**src/rtl/enemy_motion_ctrl_if.sv**
```systemverilog
// Bundle of per-frame control inputs and sprite-position outputs for enemy_motion_ctrl.
// master drives the video timing/game events; slave is the controller itself.
interface enemy_motion_ctrl_if;
    logic       start;
    logic       collision;
    logic [9:0] hcount;
    logic [9:0] vcount;
    logic [9:0] offset_x;
    logic [9:0] offset_y;
    logic       active;
    logic       frozen;
    logic [7:0] respawn_count;

    modport master (
        output start, collision, hcount, vcount,
        input  offset_x, offset_y, active, frozen, respawn_count
    );

    modport slave (
        input  start, collision, hcount, vcount,
        output offset_x, offset_y, active, frozen, respawn_count
    );
endinterface

```
**src/rtl/enemy_motion_ctrl.sv**
```systemverilog
// Enemy sprite motion: lane spawn, per-frame scroll, respawn and collision freeze.
// Define ENEMY_SPEEDUP_EN to ramp speed (adds SPEED_MAX / SPEEDUP_EVERY parameters).
module enemy_motion_ctrl #(
    parameter int unsigned LANES         = 3,
    parameter int unsigned LANE_BASE     = 160,
    parameter int unsigned LANE_STEP     = 120,
    parameter int unsigned Y_LIMIT       = 480,
    parameter int unsigned SPEED_INIT    = 2,
`ifdef ENEMY_SPEEDUP_EN
    parameter int unsigned SPEED_MAX     = 8,
    parameter int unsigned SPEEDUP_EVERY = 4,
`endif
    parameter int unsigned FREEZE_FRAMES = 60,
    parameter logic [7:0]  LFSR_SEED     = 8'hA5
) (
    input logic               clk,
    input logic               reset,
    enemy_motion_ctrl_if.slave bus
);
    localparam int FCW = $clog2(FREEZE_FRAMES + 1);

    typedef enum logic [1:0] {IDLE, SPAWN, MOVE, FREEZE} state_t;

    state_t         state_q, state_d;
    logic           frame_tick;
    logic [7:0]     lfsr_q;
    logic [9:0]     offset_x_q, offset_x_d;
    logic [9:0]     offset_y_q, offset_y_d;
    logic           active_q, active_d;
    logic           frozen_q, frozen_d;
    logic [7:0]     count_q, count_d;
    logic [1:0]     prev_lane_q, prev_lane_d;
    logic [FCW-1:0] freeze_cnt_q, freeze_cnt_d;
    logic [3:0]     speed;
    logic [1:0]     lane_raw, lane_pick;
    logic [10:0]    y_sum;

    // One pulse per frame, a clock after the scan passes the visible corner.
    // NOTE: sequential state uses <= so every register samples pre-edge values.
    always_ff @(posedge clk) begin
        if (reset) frame_tick <= 1'b0;
        else       frame_tick <= (bus.hcount == 10'd640) && (bus.vcount == 10'd480);
    end

    always_ff @(posedge clk) begin
        if (reset) lfsr_q <= LFSR_SEED;
        else       lfsr_q <= {lfsr_q[6:0], lfsr_q[7] ^ lfsr_q[5] ^ lfsr_q[4] ^ lfsr_q[3]};
    end

    // Fold the 2-bit draw into range, then never repeat the previous lane.
    always_comb begin
        lane_raw = lfsr_q[1:0];
        if (32'(lane_raw) >= LANES) lane_raw = 2'(32'(lane_raw) - LANES);
        lane_pick = lane_raw;
        if (lane_pick == prev_lane_q) lane_pick = 2'((32'(lane_pick) + 1) % LANES);
    end

    assign y_sum = {1'b0, offset_y_q} + {7'b0, speed};

    // NOTE: every variable gets its default first, so no branch can infer a latch.
    always_comb begin
        state_d      = state_q;
        offset_x_d   = offset_x_q;
        offset_y_d   = offset_y_q;
        active_d     = active_q;
        frozen_d     = frozen_q;
        count_d      = count_q;
        prev_lane_d  = prev_lane_q;
        freeze_cnt_d = freeze_cnt_q;
        unique case (state_q)
            IDLE: begin
                if (bus.start) state_d = SPAWN;
            end
            SPAWN: begin
                if (frame_tick) begin
                    offset_x_d  = 10'(LANE_BASE + 32'(lane_pick) * LANE_STEP);
                    offset_y_d  = '0;
                    active_d    = 1'b1;
                    prev_lane_d = lane_pick;
                    state_d     = MOVE;
                end
            end
            MOVE: begin
                // Collision beats a coincident frame tick: the enemy stops where it is.
                if (bus.collision) begin
                    state_d      = FREEZE;
                    frozen_d     = 1'b1;
                    freeze_cnt_d = FCW'(FREEZE_FRAMES);
                end else if (frame_tick) begin
                    if (y_sum >= 11'(Y_LIMIT)) begin
                        active_d   = 1'b0;
                        offset_y_d = '0;
                        if (count_q != 8'hFF) count_d = count_q + 8'd1;
                        state_d    = SPAWN;
                    end else begin
                        offset_y_d = y_sum[9:0];
                    end
                end
            end
            FREEZE: begin
                if (frame_tick) begin
                    if (freeze_cnt_q == FCW'(1)) begin
                        state_d      = SPAWN;
                        frozen_d     = 1'b0;
                        active_d     = 1'b0;
                        offset_y_d   = '0;
                        freeze_cnt_d = '0;
                    end else begin
                        freeze_cnt_d = freeze_cnt_q - FCW'(1);
                    end
                end
            end
            default: state_d = IDLE;
        endcase
    end

    always_ff @(posedge clk) begin
        if (reset) begin
            state_q      <= IDLE;
            offset_x_q   <= 10'(LANE_BASE);
            offset_y_q   <= '0;
            active_q     <= 1'b0;
            frozen_q     <= 1'b0;
            count_q      <= '0;
            prev_lane_q  <= '0;
            freeze_cnt_q <= '0;
        end else begin
            state_q      <= state_d;
            offset_x_q   <= offset_x_d;
            offset_y_q   <= offset_y_d;
            active_q     <= active_d;
            frozen_q     <= frozen_d;
            count_q      <= count_d;
            prev_lane_q  <= prev_lane_d;
            freeze_cnt_q <= freeze_cnt_d;
        end
    end

`ifdef ENEMY_SPEEDUP_EN
    logic [3:0] speed_q;

    // Ramp on every SPEEDUP_EVERY-th completed pass; a collision restarts the ramp.
    always_ff @(posedge clk) begin
        if (reset) begin
            speed_q <= 4'(SPEED_INIT);
        end else if (state_q == FREEZE && state_d == SPAWN) begin
            speed_q <= 4'(SPEED_INIT);
        end else if (state_q == MOVE && state_d == SPAWN &&
                     (32'(count_d) % SPEEDUP_EVERY) == 0 && 32'(speed_q) < SPEED_MAX) begin
            speed_q <= speed_q + 4'd1;
        end
    end

    assign speed = speed_q;
`else
    assign speed = 4'(SPEED_INIT);
`endif

    assign bus.offset_x      = offset_x_q;
    assign bus.offset_y      = offset_y_q;
    assign bus.active        = active_q;
    assign bus.frozen        = frozen_q;
    assign bus.respawn_count = count_q;
endmodule

```
**src/flat_wrapper.sv**
```systemverilog
// flat-port wrapper written by rule: the top's interface ports become plain ports
module enemy_motion_ctrl_flat 
#(
    parameter int unsigned LANES         = 3,
    parameter int unsigned LANE_BASE     = 160,
    parameter int unsigned LANE_STEP     = 120,
    parameter int unsigned Y_LIMIT       = 480,
    parameter int unsigned SPEED_INIT    = 2,

    parameter int unsigned FREEZE_FRAMES = 60,
    parameter logic [7:0]  LFSR_SEED     = 8'hA5
)
  (clk, reset, bus_start, bus_collision, bus_hcount, bus_vcount, bus_offset_x, bus_offset_y, bus_active, bus_frozen, bus_respawn_count);
  enemy_motion_ctrl_if bus_i ();
  input logic clk;
  input logic reset;
  input wire logic [$bits(bus_i.start)-1:0] bus_start;
  input wire logic [$bits(bus_i.collision)-1:0] bus_collision;
  input wire logic [$bits(bus_i.hcount)-1:0] bus_hcount;
  input wire logic [$bits(bus_i.vcount)-1:0] bus_vcount;
  output wire logic [$bits(bus_i.offset_x)-1:0] bus_offset_x;
  output wire logic [$bits(bus_i.offset_y)-1:0] bus_offset_y;
  output wire logic [$bits(bus_i.active)-1:0] bus_active;
  output wire logic [$bits(bus_i.frozen)-1:0] bus_frozen;
  output wire logic [$bits(bus_i.respawn_count)-1:0] bus_respawn_count;
  assign bus_i.start = bus_start;
  assign bus_i.collision = bus_collision;
  assign bus_i.hcount = bus_hcount;
  assign bus_i.vcount = bus_vcount;
  assign bus_offset_x = bus_i.offset_x;
  assign bus_offset_y = bus_i.offset_y;
  assign bus_active = bus_i.active;
  assign bus_frozen = bus_i.frozen;
  assign bus_respawn_count = bus_i.respawn_count;
  enemy_motion_ctrl #(.LANES(LANES), .LANE_BASE(LANE_BASE), .LANE_STEP(LANE_STEP), .Y_LIMIT(Y_LIMIT), .SPEED_INIT(SPEED_INIT), .FREEZE_FRAMES(FREEZE_FRAMES), .LFSR_SEED(LFSR_SEED)) u_core (.clk(clk), .reset(reset), .bus(bus_i));
endmodule
```
**config.mk**
```make
export PLATFORM = asap7
export DESIGN_NAME = enemy_motion_ctrl_flat
export DESIGN_NICKNAME = d
export VERILOG_FILES = /design/src/rtl/enemy_motion_ctrl_if.sv /design/src/rtl/enemy_motion_ctrl.sv /design/src/flat_wrapper.sv
export SDC_FILE = /design/constraint.sdc
export NUM_CORES = 1
export LEC_CHECK = 0
export BUFFER_PORTS_ARGS = -buffer_cell BUFx2_ASAP7_75t_R
export CORE_ASPECT_RATIO = 1.75
export CORE_UTILIZATION = 40
export CORNER = BC
export DETAILED_ROUTE_END_ITERATION = 8
export PLACE_DENSITY = 0.75
export SLEW_MARGIN = 20
export SYNTH_ARGS = -nofsm -noshare
export SYNTH_HDL_FRONTEND = slang
export SYNTH_SLANG_ARGS = --single-unit
export TNS_END_PERCENT = 50
```
**constraint.sdc**
```tcl
# times in ps, capacitances in fF
create_clock -name clk -period 320 [get_ports clk]
set_clock_uncertainty 15 [all_clocks]
set_input_delay 48 -clock clk [delete_from_list [all_inputs] [get_ports clk]]
set_output_delay 48 -clock clk [all_outputs]
set_load 1 [all_outputs]
```
Word-level counts from Yosys, hierarchy flattened
Cells that the tools add are included.
{ "classes": {"add_sub_neg": 6, "mul": 1, "div": 1, "n_lt_le_gt_ge": 2, "eq_ne": 18, "n_shift": 0, "n_mux": 30, "bitwise": 4, "n_reduce_logical": 11} }
{ "ops": {"columns": ["op", "n"], "rows": [
  ["2-to-1 mux 10 bit", 6],
  ["modulo 32 x 2 -> 32 bit (second input constant)", 1],
  ["case mux 10 bit (3 select lines)", 1],
  ["2-to-1 mux 2 bit", 9],
  ["2-to-1 mux 6 bit", 3],
  ["case mux 6 bit (2 select lines)", 1],
  ["AND reduction 6 bit", 2],
  ["adder 10 x 2 -> 11 bit (second input constant)", 1],
  ["greater-or-equal comparator 11 x 9 -> 1 bit (second input constant)", 1],
  ["adder 8 x 9 -> 10 bit (first input constant)", 1],
  ["equality test 10 bit (second input constant)", 1],
  ["equality test 10 x 9 -> 1 bit (second input constant)", 1],
  ["!= test 2 x 1 -> 1 bit (second input constant)", 5],
  ["adder 8 x 1 -> 8 bit (second input constant)", 1],
  ["!= test 8 bit (second input constant)", 1],
  ["case mux 2 bit (4 select lines)", 1],
  ["2-to-1 mux 1 bit", 7],
  ["AND reduction 7 bit", 1],
  ["equality test 6 x 1 -> 1 bit (second input constant)", 1],
  ["multiplier 2 x 4 -> 6 bit (second input constant)", 1],
  ["!= test 2 bit (second input constant)", 3],
  ["!= test 3 x 2 -> 1 bit (second input constant)", 2],
  ["subtractor 6 x 1 -> 6 bit (second input constant)", 1],
  ["AND reduction 5 bit", 1],
  ["other kinds (17)", 20]
]} }
{ "totals": {"reg_bits": 49, "latch_bits": 0, "mem_bits_rw": 0, "romBits": 0, "in_bits": 24, "output_inout_bits": 30, "elab_cells": 83, "memories": 0} }

Longest topological paths before layout
Gate-level depths: netlist of run 1.
{ "logic_depth": {"depth_word": 7, "depth_mapped": 7} }

Worst setup path after synthesis of run 1
No wires, ideal clock.
{ "synth_timing": {"path_kind": "reg2reg", "from": "register u_core.offset_y_q[3], in the netlist u_core.bus.offset_y[3]", "to": "register u_core.count_q[2], in the netlist u_core.bus.respawn_count[2]", "setup_ps": 15.3, "arrival_time_ps": 175.3, "t_required_ps": 289.7, "slack_ps": 114.5, "stages_incl_launch_ff": 6, "period_less_slack_ps": 205.5, "cell_sequence": "DFFHQNx1 > OR4x2 > AO21x2 > OR5x1 > NAND2x1 > AND3x2"} }
{ "synth_via": {"elab_chain_cells": 3} }
{ "synth_lines": {"columns": ["item", "line_no", "source"], "rows": [
  ["start: declaration", "enemy_motion_ctrl.sv:28", "logic [9:0] offset_y_q, offset_y_d;"],
  ["start signal: assignment", "enemy_motion_ctrl.sv:130", "offset_y_q <= offset_y_d;"],
  ["adder 10 x 2 -> 11 bit", "enemy_motion_ctrl.sv:58", "assign y_sum = {1'b0, offset_y_q} + {7'b0, speed};"],
  ["greater-or-equal comparator 11 x 9 -> 1 bit", "enemy_motion_ctrl.sv:90", "if (y_sum >= 11'(Y_LIMIT)) begin"],
  ["AND reduction 5 bit (no line)", null, null],
  ["end signal: assignment", "enemy_motion_ctrl.sv:133", "count_q <= count_d;"],
  ["end: declaration", "enemy_motion_ctrl.sv:31", "logic [7:0] count_q, count_d;"]
]} }
Every way passes these cells.
A chain may end at the register's enable or synchronous reset.

Final worst setup path of run 1
{ "layout_timing": {"from": "register u_core.state_q[1]", "to": "register u_core.offset_y_q[7], in the netlist u_core.bus.offset_y[7]"} }
{ "layout_via": {"elab_chain_cells": 3, "elab_cells_between_ends": 11, "classes_between": "eq/ne: 8; mux: 1; reduce/logical: 2"} }
{ "layout_lines": {"columns": ["item", "line_no", "source"], "rows": [
  ["start: declaration", "enemy_motion_ctrl.sv:24", "state_t state_q, state_d;"],
  ["start signal: assignment", "enemy_motion_ctrl.sv:128", "state_q <= state_d;"],
  ["equality test 2 bit / equality test 2 x 1 -> 1 bit (equally long branches)", "enemy_motion_ctrl.sv:70", "unique case (state_q)"],
  ["!= test 2 x 1 -> 1 bit (no line) (tied with other cells)", null, null],
  ["AND reduction 6 bit (no line)", null, null]
]} }
Parallel ways exist; a longest one is shown, timed or not.

==> flow_summary.json, run 1 <==
{
  "grt_setup_unrepaired": "false",
  "setup_violations": 0,
  "critical_path.startpoint_type": "register",
  "critPathKind": "reg2reg",
  "final_nets": 305,
  "wl_m3_um": 286,
  "drive_gt1_share_pct": 37.59,
  "ir_drop_uv": 3020,
  "crit_path_cell_trace": "NOR2x1 -> AND3x1 -> NOR3x1 -> OR4x1 -> AOI21x1",
  "most-common-layout-cells": "BUFx2 (46), DFFHQNx1 (40), INVx1 (35)",
  "whs_ps": 5.378,
  "r2r-end": "u_core.bus.offset_y[7]$_SDFFE_PP0P_",
  "start_util_pct": 40.87,
  "min_period_over_period_pct": 72.62,
  "antenna_left": 0,
  "p_per_area_nw_per_um2": 10500,
  "vias": 2110,
  "synth_area_per_cell_um2": 0.1262,
  "core_area_um2": 73.48,
  "fin_ws_ps": 87.61,
  "drt_iter0_markers": 31,
  "layout_min_cycle_time_ps": 232.4,
  "r2r_cells": 5,
  "min_from": "bus_vcount[9]",
  "maxCapViolations": 0,
  "clk_pin_slew_worst_paths_ps": 19,
  "yosysUniqueCellTypes": 35,
  "dp_hpwl_um": 433.5,
  "clk_latency_ps": 43,
  "grt_use_total_pct": 5.954,
  "io_pins": 54,
  "slowest_stage": "DFFHQNx1",
  "grt_max_degree": 20,
  "die_x_um": 8.550,
  "vias_per_cell": 5.765,
  "seq_area_frac_synth_pct": 38.83,
  "arrival_ps": 248,
  "numCtsBuffers": 5,
  "placed_area_um2": 34.76,
  "fillCellCount": 417,
  "placed_cells": 358,
  "rows": 42,
  "worst_pin_slew_ps": 105.1,
  "dieHeight_um": 13.46,
  "layout_commonest_cell": "BUFx2",
  "area_growth_pct": 19.32,
  "route.detailed.drc": 0,
  "regToRegStartpoint": "u_core.state_q[1]$_SDFFE_PP0P_",
  "post-cts-setup-buffer-count": 0,
  "endpoint_kind": "register",
  "io_buffers": 46,
  "pre_cts_ws_ps": 92.82,
  "critical_path.max_stage_delay_ps": 65,
  "total_power_mw": 0.3762,
  "cts_resized": 0,
  "holdPathEnd": "u_core.frame_tick$_SDFF_PP0_",
  "power_leakage_nw": 22.24,
  "grt_pass1_wl_um": 887,
  "ys_ff_latch": 40,
  "wl_um": 535,
  "yosysWarnings": 1,
  "drt-m2-wl_um": 179,
  "max_freq_ghz": 4.303,
  "finalHoldViolCount": 0,
  "final_core_util_pct": 48.77,
  "cts_root_buf": "BUFx4",
  "grt_pass1_vias": 2124,
  "netlist_area_um2": 30.04,
  "final_area_um2": 35.84,
  "globalplace.congestion": 0.5203,
  "holdPathStages": 3,
  "htreeDepth": 2,
  "hp-class": "in2reg",
  "slew_violations": 0,
  "critical_path_required_ps": 335,
  "clockBufferDepth": 2,
  "cp_max_fo": 13,
  "antenna_cells": 0,
  "dieArea_um2": 115.1,
  "status": "complete, no violations",
  "grt_overflow_total": 0,
  "fin_cells": 366,
  "numClockSinks": 40,
  "wl_per_cell_um": 1.462,
  "slew_headroom_pct": 67.17,
  "cts_tree": "done",
  "route.m4.wl_um": 26,
  "first_pass_iters": 2,
  "ctsHoldBuffers": 0,
  "syn_inst": 238,
  "tns_ps": 0,
  "reg2reg_setup_slack_ps": 88
}
[registers in the layout (all words and copies together), names as in the netlist]
signal / cells
u_core.prev_lane_q: 2
u_core.state_q: 2
u_core.bus.active: 1
u_core.lfsr_q: 8
u_core.bus.offset_x: 3
u_core.freeze_cnt_q: 6
u_core.bus.offset_y: 8
u_core.frame_tick: 1
u_core.bus.frozen: 1
u_core.bus.respawn_count: 8
[logic make-up after synthesis]
logic type,count (synthesis),share of synthesized area [%]
and+or+nand+nor,84,27.04
AOI/OAI and AO/OA,54,20.10
buffers and inverters,51,9.563
DFF,40,38.83
xor gates and xnor gates,8,4.320
other,1,0.1456
[worst max-delay path, delay by kind of cell, from the launching register on]
family	cells	cell delay, ps
AO/OA/AOI/OAI	1	9
flip-flops	1	65
AND/OR/NAND/NOR	4	128
[how the worst max path moves through the flow]
stage	startpoint	to	slack, ps	cells past startpoint
finish	u_core.state_q[1]$_SDFFE_PP0P_	u_core.bus.offset_y[7]$_SDFFE_PP0P_	88	5
global placement	u_core.state_q[0]$_SDFFE_PP0P_	u_core.bus.respawn_count[6]$_SDFFE_PP0P_	94	5
floorplan	u_core.bus.offset_y[3]$_SDFFE_PP0P_	u_core.bus.respawn_count[2]$_SDFFE_PP0P_	114	5
global route	u_core.state_q[1]$_SDFFE_PP0P_	u_core.bus.offset_y[7]$_SDFFE_PP0P_	82	5
CTS	u_core.state_q[1]$_SDFFE_PP0P_	u_core.bus.offset_y[7]$_SDFFE_PP0P_	89	5
detailed placement	u_core.state_q[0]$_SDFFE_PP0P_	u_core.bus.respawn_count[6]$_SDFFE_PP0P_	93	5
[final cells by class]
class | instances | area (um^2) | area share, %
clock inverter | 1 | 0.1021 | 0.2848
timing repair buffer | 46 | 3.353 | 9.357
clock buffer | 7 | 0.9769 | 2.726
sequential | 40 | 11.66 | 32.55
tie | 7 | 0.3062 | 0.8544
multi-input combinational | 146 | 15.45 | 43.12
inverter | 35 | 1.531 | 4.272
tap | 84 | 2.449 | 6.835
[power breakdown]
| group | switching [mW] | internal [mW] | leakage (nW) |
|---|---|---|---|
| Combinational | 0.0140 | 0.0155 | 14.9 |
| Sequential | 0.00563 | 0.192 | 6.40 |
| Clock | 0.0667 | 0.0820 | 0.919 |
| Total | 0.0863 | 0.290 | 22.2 |
[metal layers]
layer  track usage, %  share of wire (%)
M2              9.919                 33
M3              13.48                 53
M4              1.818                4.9
M5              3.676                8.0
M6                  0                  0
M7                  0                  0
[cells in the mapped netlist (all sizes together)]
library cell | instances | area share, %
NOR3 | 2 | 1.1
BUF | 16 | 4.5
OR5 | 1 | 0.39
OR3 | 13 | 4.2
AND5 | 2 | 0.78
OAI21 | 9 | 3.5
AND3 | 12 | 3.6
TIELO | 1 | 0.15
OR2 | 3 | 0.87
AND4 | 2 | 0.68
INV | 35 | 5.1
OA211 | 13 | 5.0
NOR2 | 9 | 2.8
AOI221 | 1 | 0.68
AO22 | 1 | 0.44
AOI211 | 1 | 0.58
OR4 | 16 | 5.7
AOI21 | 10 | 3.9
XNOR2 | 3 | 1.7
OA21 | 4 | 1.4
DFFHQN | 40 | 39
AO21 | 14 | 4.1
AND2 | 12 | 3.5
AOI22 | 1 | 0.49
XOR2 | 5 | 2.7
NAND2 | 12 | 3.5
(Power assumes the default switching activity.)
==> run 2: changes to the inputs <==
- ABC_AREA: unset -> 1
- PLACE_DENSITY: 0.75 -> 0.77
- clock period: 320 -> 200 ps (I/O delays scaled with it)
==> flow_summary.json, run 2 <==
{
  "netlist_area_um2": 33.13,
  "cp_max_fo": 5,
  "slew_violations": 0,
  "critical_path_required_ps": 217,
  "endpoint_kind": "register",
  "layout_min_cycle_time_ps": 206.9,
  "dieHeight_um": 14.04,
  "numClockSinks": 40,
  "io_pins": 54,
  "seq_area_frac_synth_pct": 35.21,
  "most-common-layout-cells": "BUFx2 (49), DFFHQNx1 (37), BUFx3 (36)",
  "dp_hpwl_um": 478.8,
  "vias": 2270,
  "synth_top_area_cell": "DFFHQNx1",
  "p_per_area_nw_per_um2": 17960,
  "syn_inst": 260,
  "drt_iter0_markers": 15,
  "antenna_left": 0,
  "arrival_ps": 223,
  "critical_path.startpoint_type": "register",
  "placed_cells": 419,
  "violations": "negative setup slack",
  "setup_violations": 7,
  "grt_setup_unrepaired": "true",
  "ys_ff_latch": 40,
  "max_freq_ghz": 4.834,
  "area_growth_pct": 29.49,
  "route.detailed.drc": 0,
  "core_area_um2": 80.83,
  "cts_tree": "done",
  "numCtsBuffers": 5,
  "antenna_cells": 0,
  "async_flop_share_pct": 0,
  "fin_cells": 432,
  "grt_pass1_wl_um": 963,
  "synth_area_per_cell_um2": 0.1274,
  "io_buffers": 46,
  "clk_pin_slew_worst_paths_ps": 19,
  "slew_headroom_pct": 78.62,
  "netlist.area_leader.share_pct": 35.21,
  "ir_drop_uv": 5309,
  "min_period_over_period_pct": 103.4,
  "synthFlopType": "DFFHQNx1",
  "clockBufferDepth": 2,
  "fin_ws_ps": -6.870,
  "drive_gt1_share_pct": 45.35,
  "maxCapViolations": 0,
  "start_util_pct": 40.98,
  "cts_root_buf": "BUFx4",
  "yosysUniqueCellTypes": 30,
  "yosysWarnings": 1,
  "grt_overflow_total": 0,
  "rows": 44,
  "status": "finished with violations",
  "clk_latency_ps": 43,
  "vias_per_cell": 5.255,
  "finalHoldViolCount": 0,
  "grt_max_degree": 18,
  "hp-class": "in2reg",
  "worst_pin_slew_ps": 68.43,
  "synthTopCellsByArea": "DFFHQNx1 (35%), NOR2x1 (7.4%), AOI21x1 (6.3%)",
  "final_nets": 367,
  "pre_cts_ws_ps": -4.756,
  "wl_um": 574,
  "globalplace.congestion": 0.4936,
  "first_pass_iters": 2,
  "grt_use_total_pct": 6.061,
  "ys_top_cells_by_count": "DFFHQNx1 (40), INVx1 (35), NOR2x1 (28)",
  "power_leakage_nw": 28.80,
  "htreeDepth": 2,
  "die_x_um": 8.879,
  "layout_commonest_cell": "BUFx2",
  "critPathKind": "reg2reg",
  "wl_per_cell_um": 1.329,
  "grt_pass1_vias": 2363,
  "synth_most_common_cell": "DFFHQNx1",
  "dieArea_um2": 124.6
}
## run 2: logic make-up after synthesis
group	after synthesis	synth area share (%)
other	1	0.1320
AO/OA/AOI/OAI	59	18.75
AND/OR/NAND/NOR	92	29.67
buffers and inverters	55	9.903
flip-flops	40	35.21
XOR/XNOR	13	6.338
## run 2: worst max-delay path, cell delays in order, from the launching register on
cell and delay [ps]:
DFFHQNx1 46, NOR2x2 19, NAND3x2 19, NOR3x1 13, AOI21x1 23, NOR2x2 12, BUFx3 20, AO21x1 18
AOI21x1 9
## run 2: per-layer routing
metal  up-vias  part of all wire (%)  GRT usage, %  wire [um]
M2        1190                    32         9.590        186
M1         973                     -             -          -
M7           -                     0             0          0
M3          81                    55         13.84        313
M4          26                   8.2         2.917         47
M5           0                   4.7         2.941         27
M6           0                     0             0          0
## run 2: final cells by class
type / instances / area [um^2]
tie cells: 7 / 0.3062
inverters: 38 / 1.735
multi-input cells: 164 / 18.31
well taps: 88 / 2.566
clock inverters: 1 / 0.07290
repair buffers: 87 / 7.013
flip-flops and latches: 40 / 11.71
fillers: 443 / 37.94
clock buffers: 7 / 1.181
## run 2: path summary, 6_finish.rpt
path / start / end / slack (ps) / cells after the start
setup / recovery: u_core.bus.offset_y[1]$_SDFFE_PP0P_ / u_core.bus.respawn_count[6]$_SDFFE_PP0P_ / -7 / 8
hold / removal: bus_collision / u_core.bus.frozen$_SDFFE_PP0P_ / 3 / 3
setup reg to reg: u_core.bus.offset_y[1]$_SDFFE_PP0P_ / u_core.bus.respawn_count[6]$_SDFFE_PP0P_ / -7 / 8
hold reg to reg: u_core.lfsr_q[6]$_SDFF_PP0_ / u_core.lfsr_q[7]$_SDFF_PP1_ / 16 / 1
## run 2: repair_timing
item                                    4_1_cts  5_1_grt
setup buffers                                 1        1
hold endpoints to repair                      1        0
endpoints found under the setup margin       15       19
gates resized for setup                       1        0
pin swaps                                     6        2
hold buffers                                  3        0
## run 2: per-stage QoR
stage	power, mW	utilization, %	cell area [um^2]	TNS, ps	hold slack (ps)
after floorplan	0.4711	-	33.58	-112.8	15.38
after global routing	0.7890	53.07	42.89	-159.3	1.357
after detailed placement	0.5098	50.96	41.19	-53.03	16.00
after CTS	0.7736	52.96	42.81	-32.33	2.265
after global placement	0.5075	50.96	41.19	-15.92	15.73
final	0.7704	53.07	42.89	-32.48	2.982
## run 2: where the power goes
part	leakage [nW]	internal [mW]	switching [mW]	total (mW)
logic	21.2	0.0833	0.0820	0.165
clock network	1.11	0.162	0.109	0.271
registers	6.52	0.322	0.0115	0.334
==> run 3: changes to the inputs <==
- ABC_AREA: 1 -> unset
- PLACE_DENSITY: 0.77 -> 0.78
==> flow_summary.json, run 3 (synthesis gave the netlist of run 1 again) <==
{
  "pwr-share-comb_pct": 9.9,
  "antenna_left": 0,
  "dp_hpwl_um": 467.2,
  "critPathKind": "reg2reg",
  "cp_top_family": "flip-flops",
  "min_period_over_period_pct": 98.15,
  "area_growth_pct": 30.44,
  "critical_path_required_ps": 219,
  "switching_share_pct": 22.40,
  "fin_cells": 403,
  "cts_tree": "done",
  "drt_iter0_markers": 27,
  "io_buffers": 46,
  "grt_max_degree": 20,
  "first_pass_iters": 3,
  "seqPwrFrac_pct": 55.9,
  "clk_latency_ps": 42,
  "cts_root_buf": "BUFx4",
  "wl_um": 569,
  "ir_drop_uv": 4378,
  "critPathBufInv": 1,
  "grt_pass1_vias": 2314,
  "crit_path_cell_trace": "BUFx3 -> AND2x2 -> OA211x2 -> AND5x1 -> XOR2x2 -> AOI21x1",
  "arrival_ps": 215,
  "finalHoldViolCount": 0,
  "clockBufferDepth": 2,
  "whs_ps": 2.916,
  "numClockSinks": 40,
  "r2r-end": "u_core.freeze_cnt_q[5]$_SDFFE_PP0P_",
  "critical_path.startpoint_type": "register",
  "io_pins": 54,
  "grt_use_total_pct": 6.245,
  "slew_headroom_pct": 82.15,
  "htreeDepth": 2,
  "status": "complete, no violations",
  "start_util_pct": 40.87,
  "core_area_um2": 73.48,
  "r2r_cells": 6,
  "grt_overflow_total": 0,
  "maxCapViolations": 0,
  "p_sw_mw": 0.1267,
  "clk_pin_slew_worst_paths_ps": 16,
  "hp-class": "in2reg",
  "final_nets": 343,
  "p_per_area_nw_per_um2": 14440,
  "internal_power_mw": 0.4388,
  "placed_cells": 390,
  "layout_commonest_cell": "BUFx2",
  "path_depth": 6,
  "slew_violations": 0,
  "die_x_um": 8.550,
  "globalplace.congestion": 0.5381,
  "cp-endpoint": "u_core.freeze_cnt_q[5]$_SDFFE_PP0P_",
  "clock_power_share_pct": 34.2,
  "power_leakage_nw": 27.48,
  "regToRegStartpoint": "u_core.state_q[0]$_SDFFE_PP0P_",
  "most-common-layout-cells": "BUFx2 (51), DFFHQNx1 (37), INVx1 (35)",
  "vias": 2345,
  "fin_ws_ps": 3.697,
  "wl_per_cell_um": 1.412,
  "dieHeight_um": 13.46,
  "reg2reg_setup_slack_ps": 4,
  "antenna_cells": 0,
  "crit_start": "u_core.state_q[0]$_SDFFE_PP0P_",
  "grt_pass1_wl_um": 942,
  "grt_setup_unrepaired": "false",
  "setup_violations": 0,
  "vias_per_cell": 5.819,
  "layout_min_cycle_time_ps": 196.3,
  "numCtsBuffers": 5,
  "worst_pin_slew_ps": 57.12,
  "dieArea_um2": 115.1,
  "critical_path.max_stage_delay_ps": 50,
  "slowest_stage": "DFFHQNx2",
  "route.detailed.drc": 0,
  "endpoint_kind": "register",
  "pre_cts_ws_ps": -3.945,
  "max_freq_ghz": 5.094,
  "drive_gt1_share_pct": 46.08,
  "rows": 42,
  "cp_max_fo": 6
}
[run 3: how the worst min path moves through the flow]
stage                                start                                  end  cells past startpoint
4_1_cts                              reset       u_core.state_q[1]$_SDFFE_PP0P_                      3
3_5_place_dp   u_core.lfsr_q[6]$_SDFF_PP0_          u_core.lfsr_q[7]$_SDFF_PP1_                      1
6_report                             reset  u_core.bus.offset_y[7]$_SDFFE_PP0P_                      3
3_3_place_gp   u_core.lfsr_q[6]$_SDFF_PP0_          u_core.lfsr_q[7]$_SDFF_PP1_                      1
2_1_floorplan  u_core.lfsr_q[6]$_SDFF_PP0_          u_core.lfsr_q[7]$_SDFF_PP1_                      1
5_1_grt                              reset  u_core.bus.offset_y[7]$_SDFFE_PP0P_                      3
[run 3: through the flow]
step | area [um^2] | utilization, % | TNS, ps | power (mW)
global placement | 37.62 | 51.19 | -3.879 | 0.3808
detailed placement | 37.62 | 51.19 | -7.894 | 0.3816
CTS | 38.74 | 52.72 | 0 | 0.5691
global route | 39.18 | 53.31 | 0 | 0.5788
floorplan | 30.30 | - | -20.45 | 0.3680
finish | 39.18 | 53.31 | 0 | 0.5655
[run 3: layout make-up]
cell class	instances	area (um^2)
inverters	35	1.531
fillers	393	34.31
well taps	84	2.449
repair buffers	84	6.736
tie cells	7	0.3062
flip-flops and latches	40	11.71
multi-input cells	146	15.63
clock buffers	7	0.8165
[run 3: worst min-delay path: cells and delay by family]
family	cells	cell delay (ps)
AO/OA/AOI/OAI	1	8
buffers and inverters	2	32
[run 3: metal layers]
metal / vias to the layer above / routed length, um / global-route usage (%)
M1: 958 / - / -
M2: 1237 / 177 / 9.931
M3: 103 / 323 / 14.80
M4: 47 / 20 / 1.364
M5: 0 / 47 / 4.081
M6: 0 / 0 / 0
M7: - / 0 / 0
[run 3: what timing repair did]
| item | 4_1_cts | 5_1_grt |
|---|---|---|
| hold endpoints to repair | 6 | 0 |
| hold buffers | 4 | 0 |
| setup buffers | 0 | 2 |
| pin swaps | 0 | 5 |
| setup endpoints to repair | 1 | 6 |
| resized for setup | 1 | 4 |
[run 3: power by group through the flow]
stage	clock network, mW	registers (mW)	logic, mW
2_1_floorplan	0	0.325	0.0432
3_3_place_gp	0	0.327	0.0541
3_5_place_dp	0	0.327	0.0548
4_1_cts	0.197	0.316	0.0560
5_1_grt	0.203	0.317	0.0587
6_report	0.193	0.316	0.0559
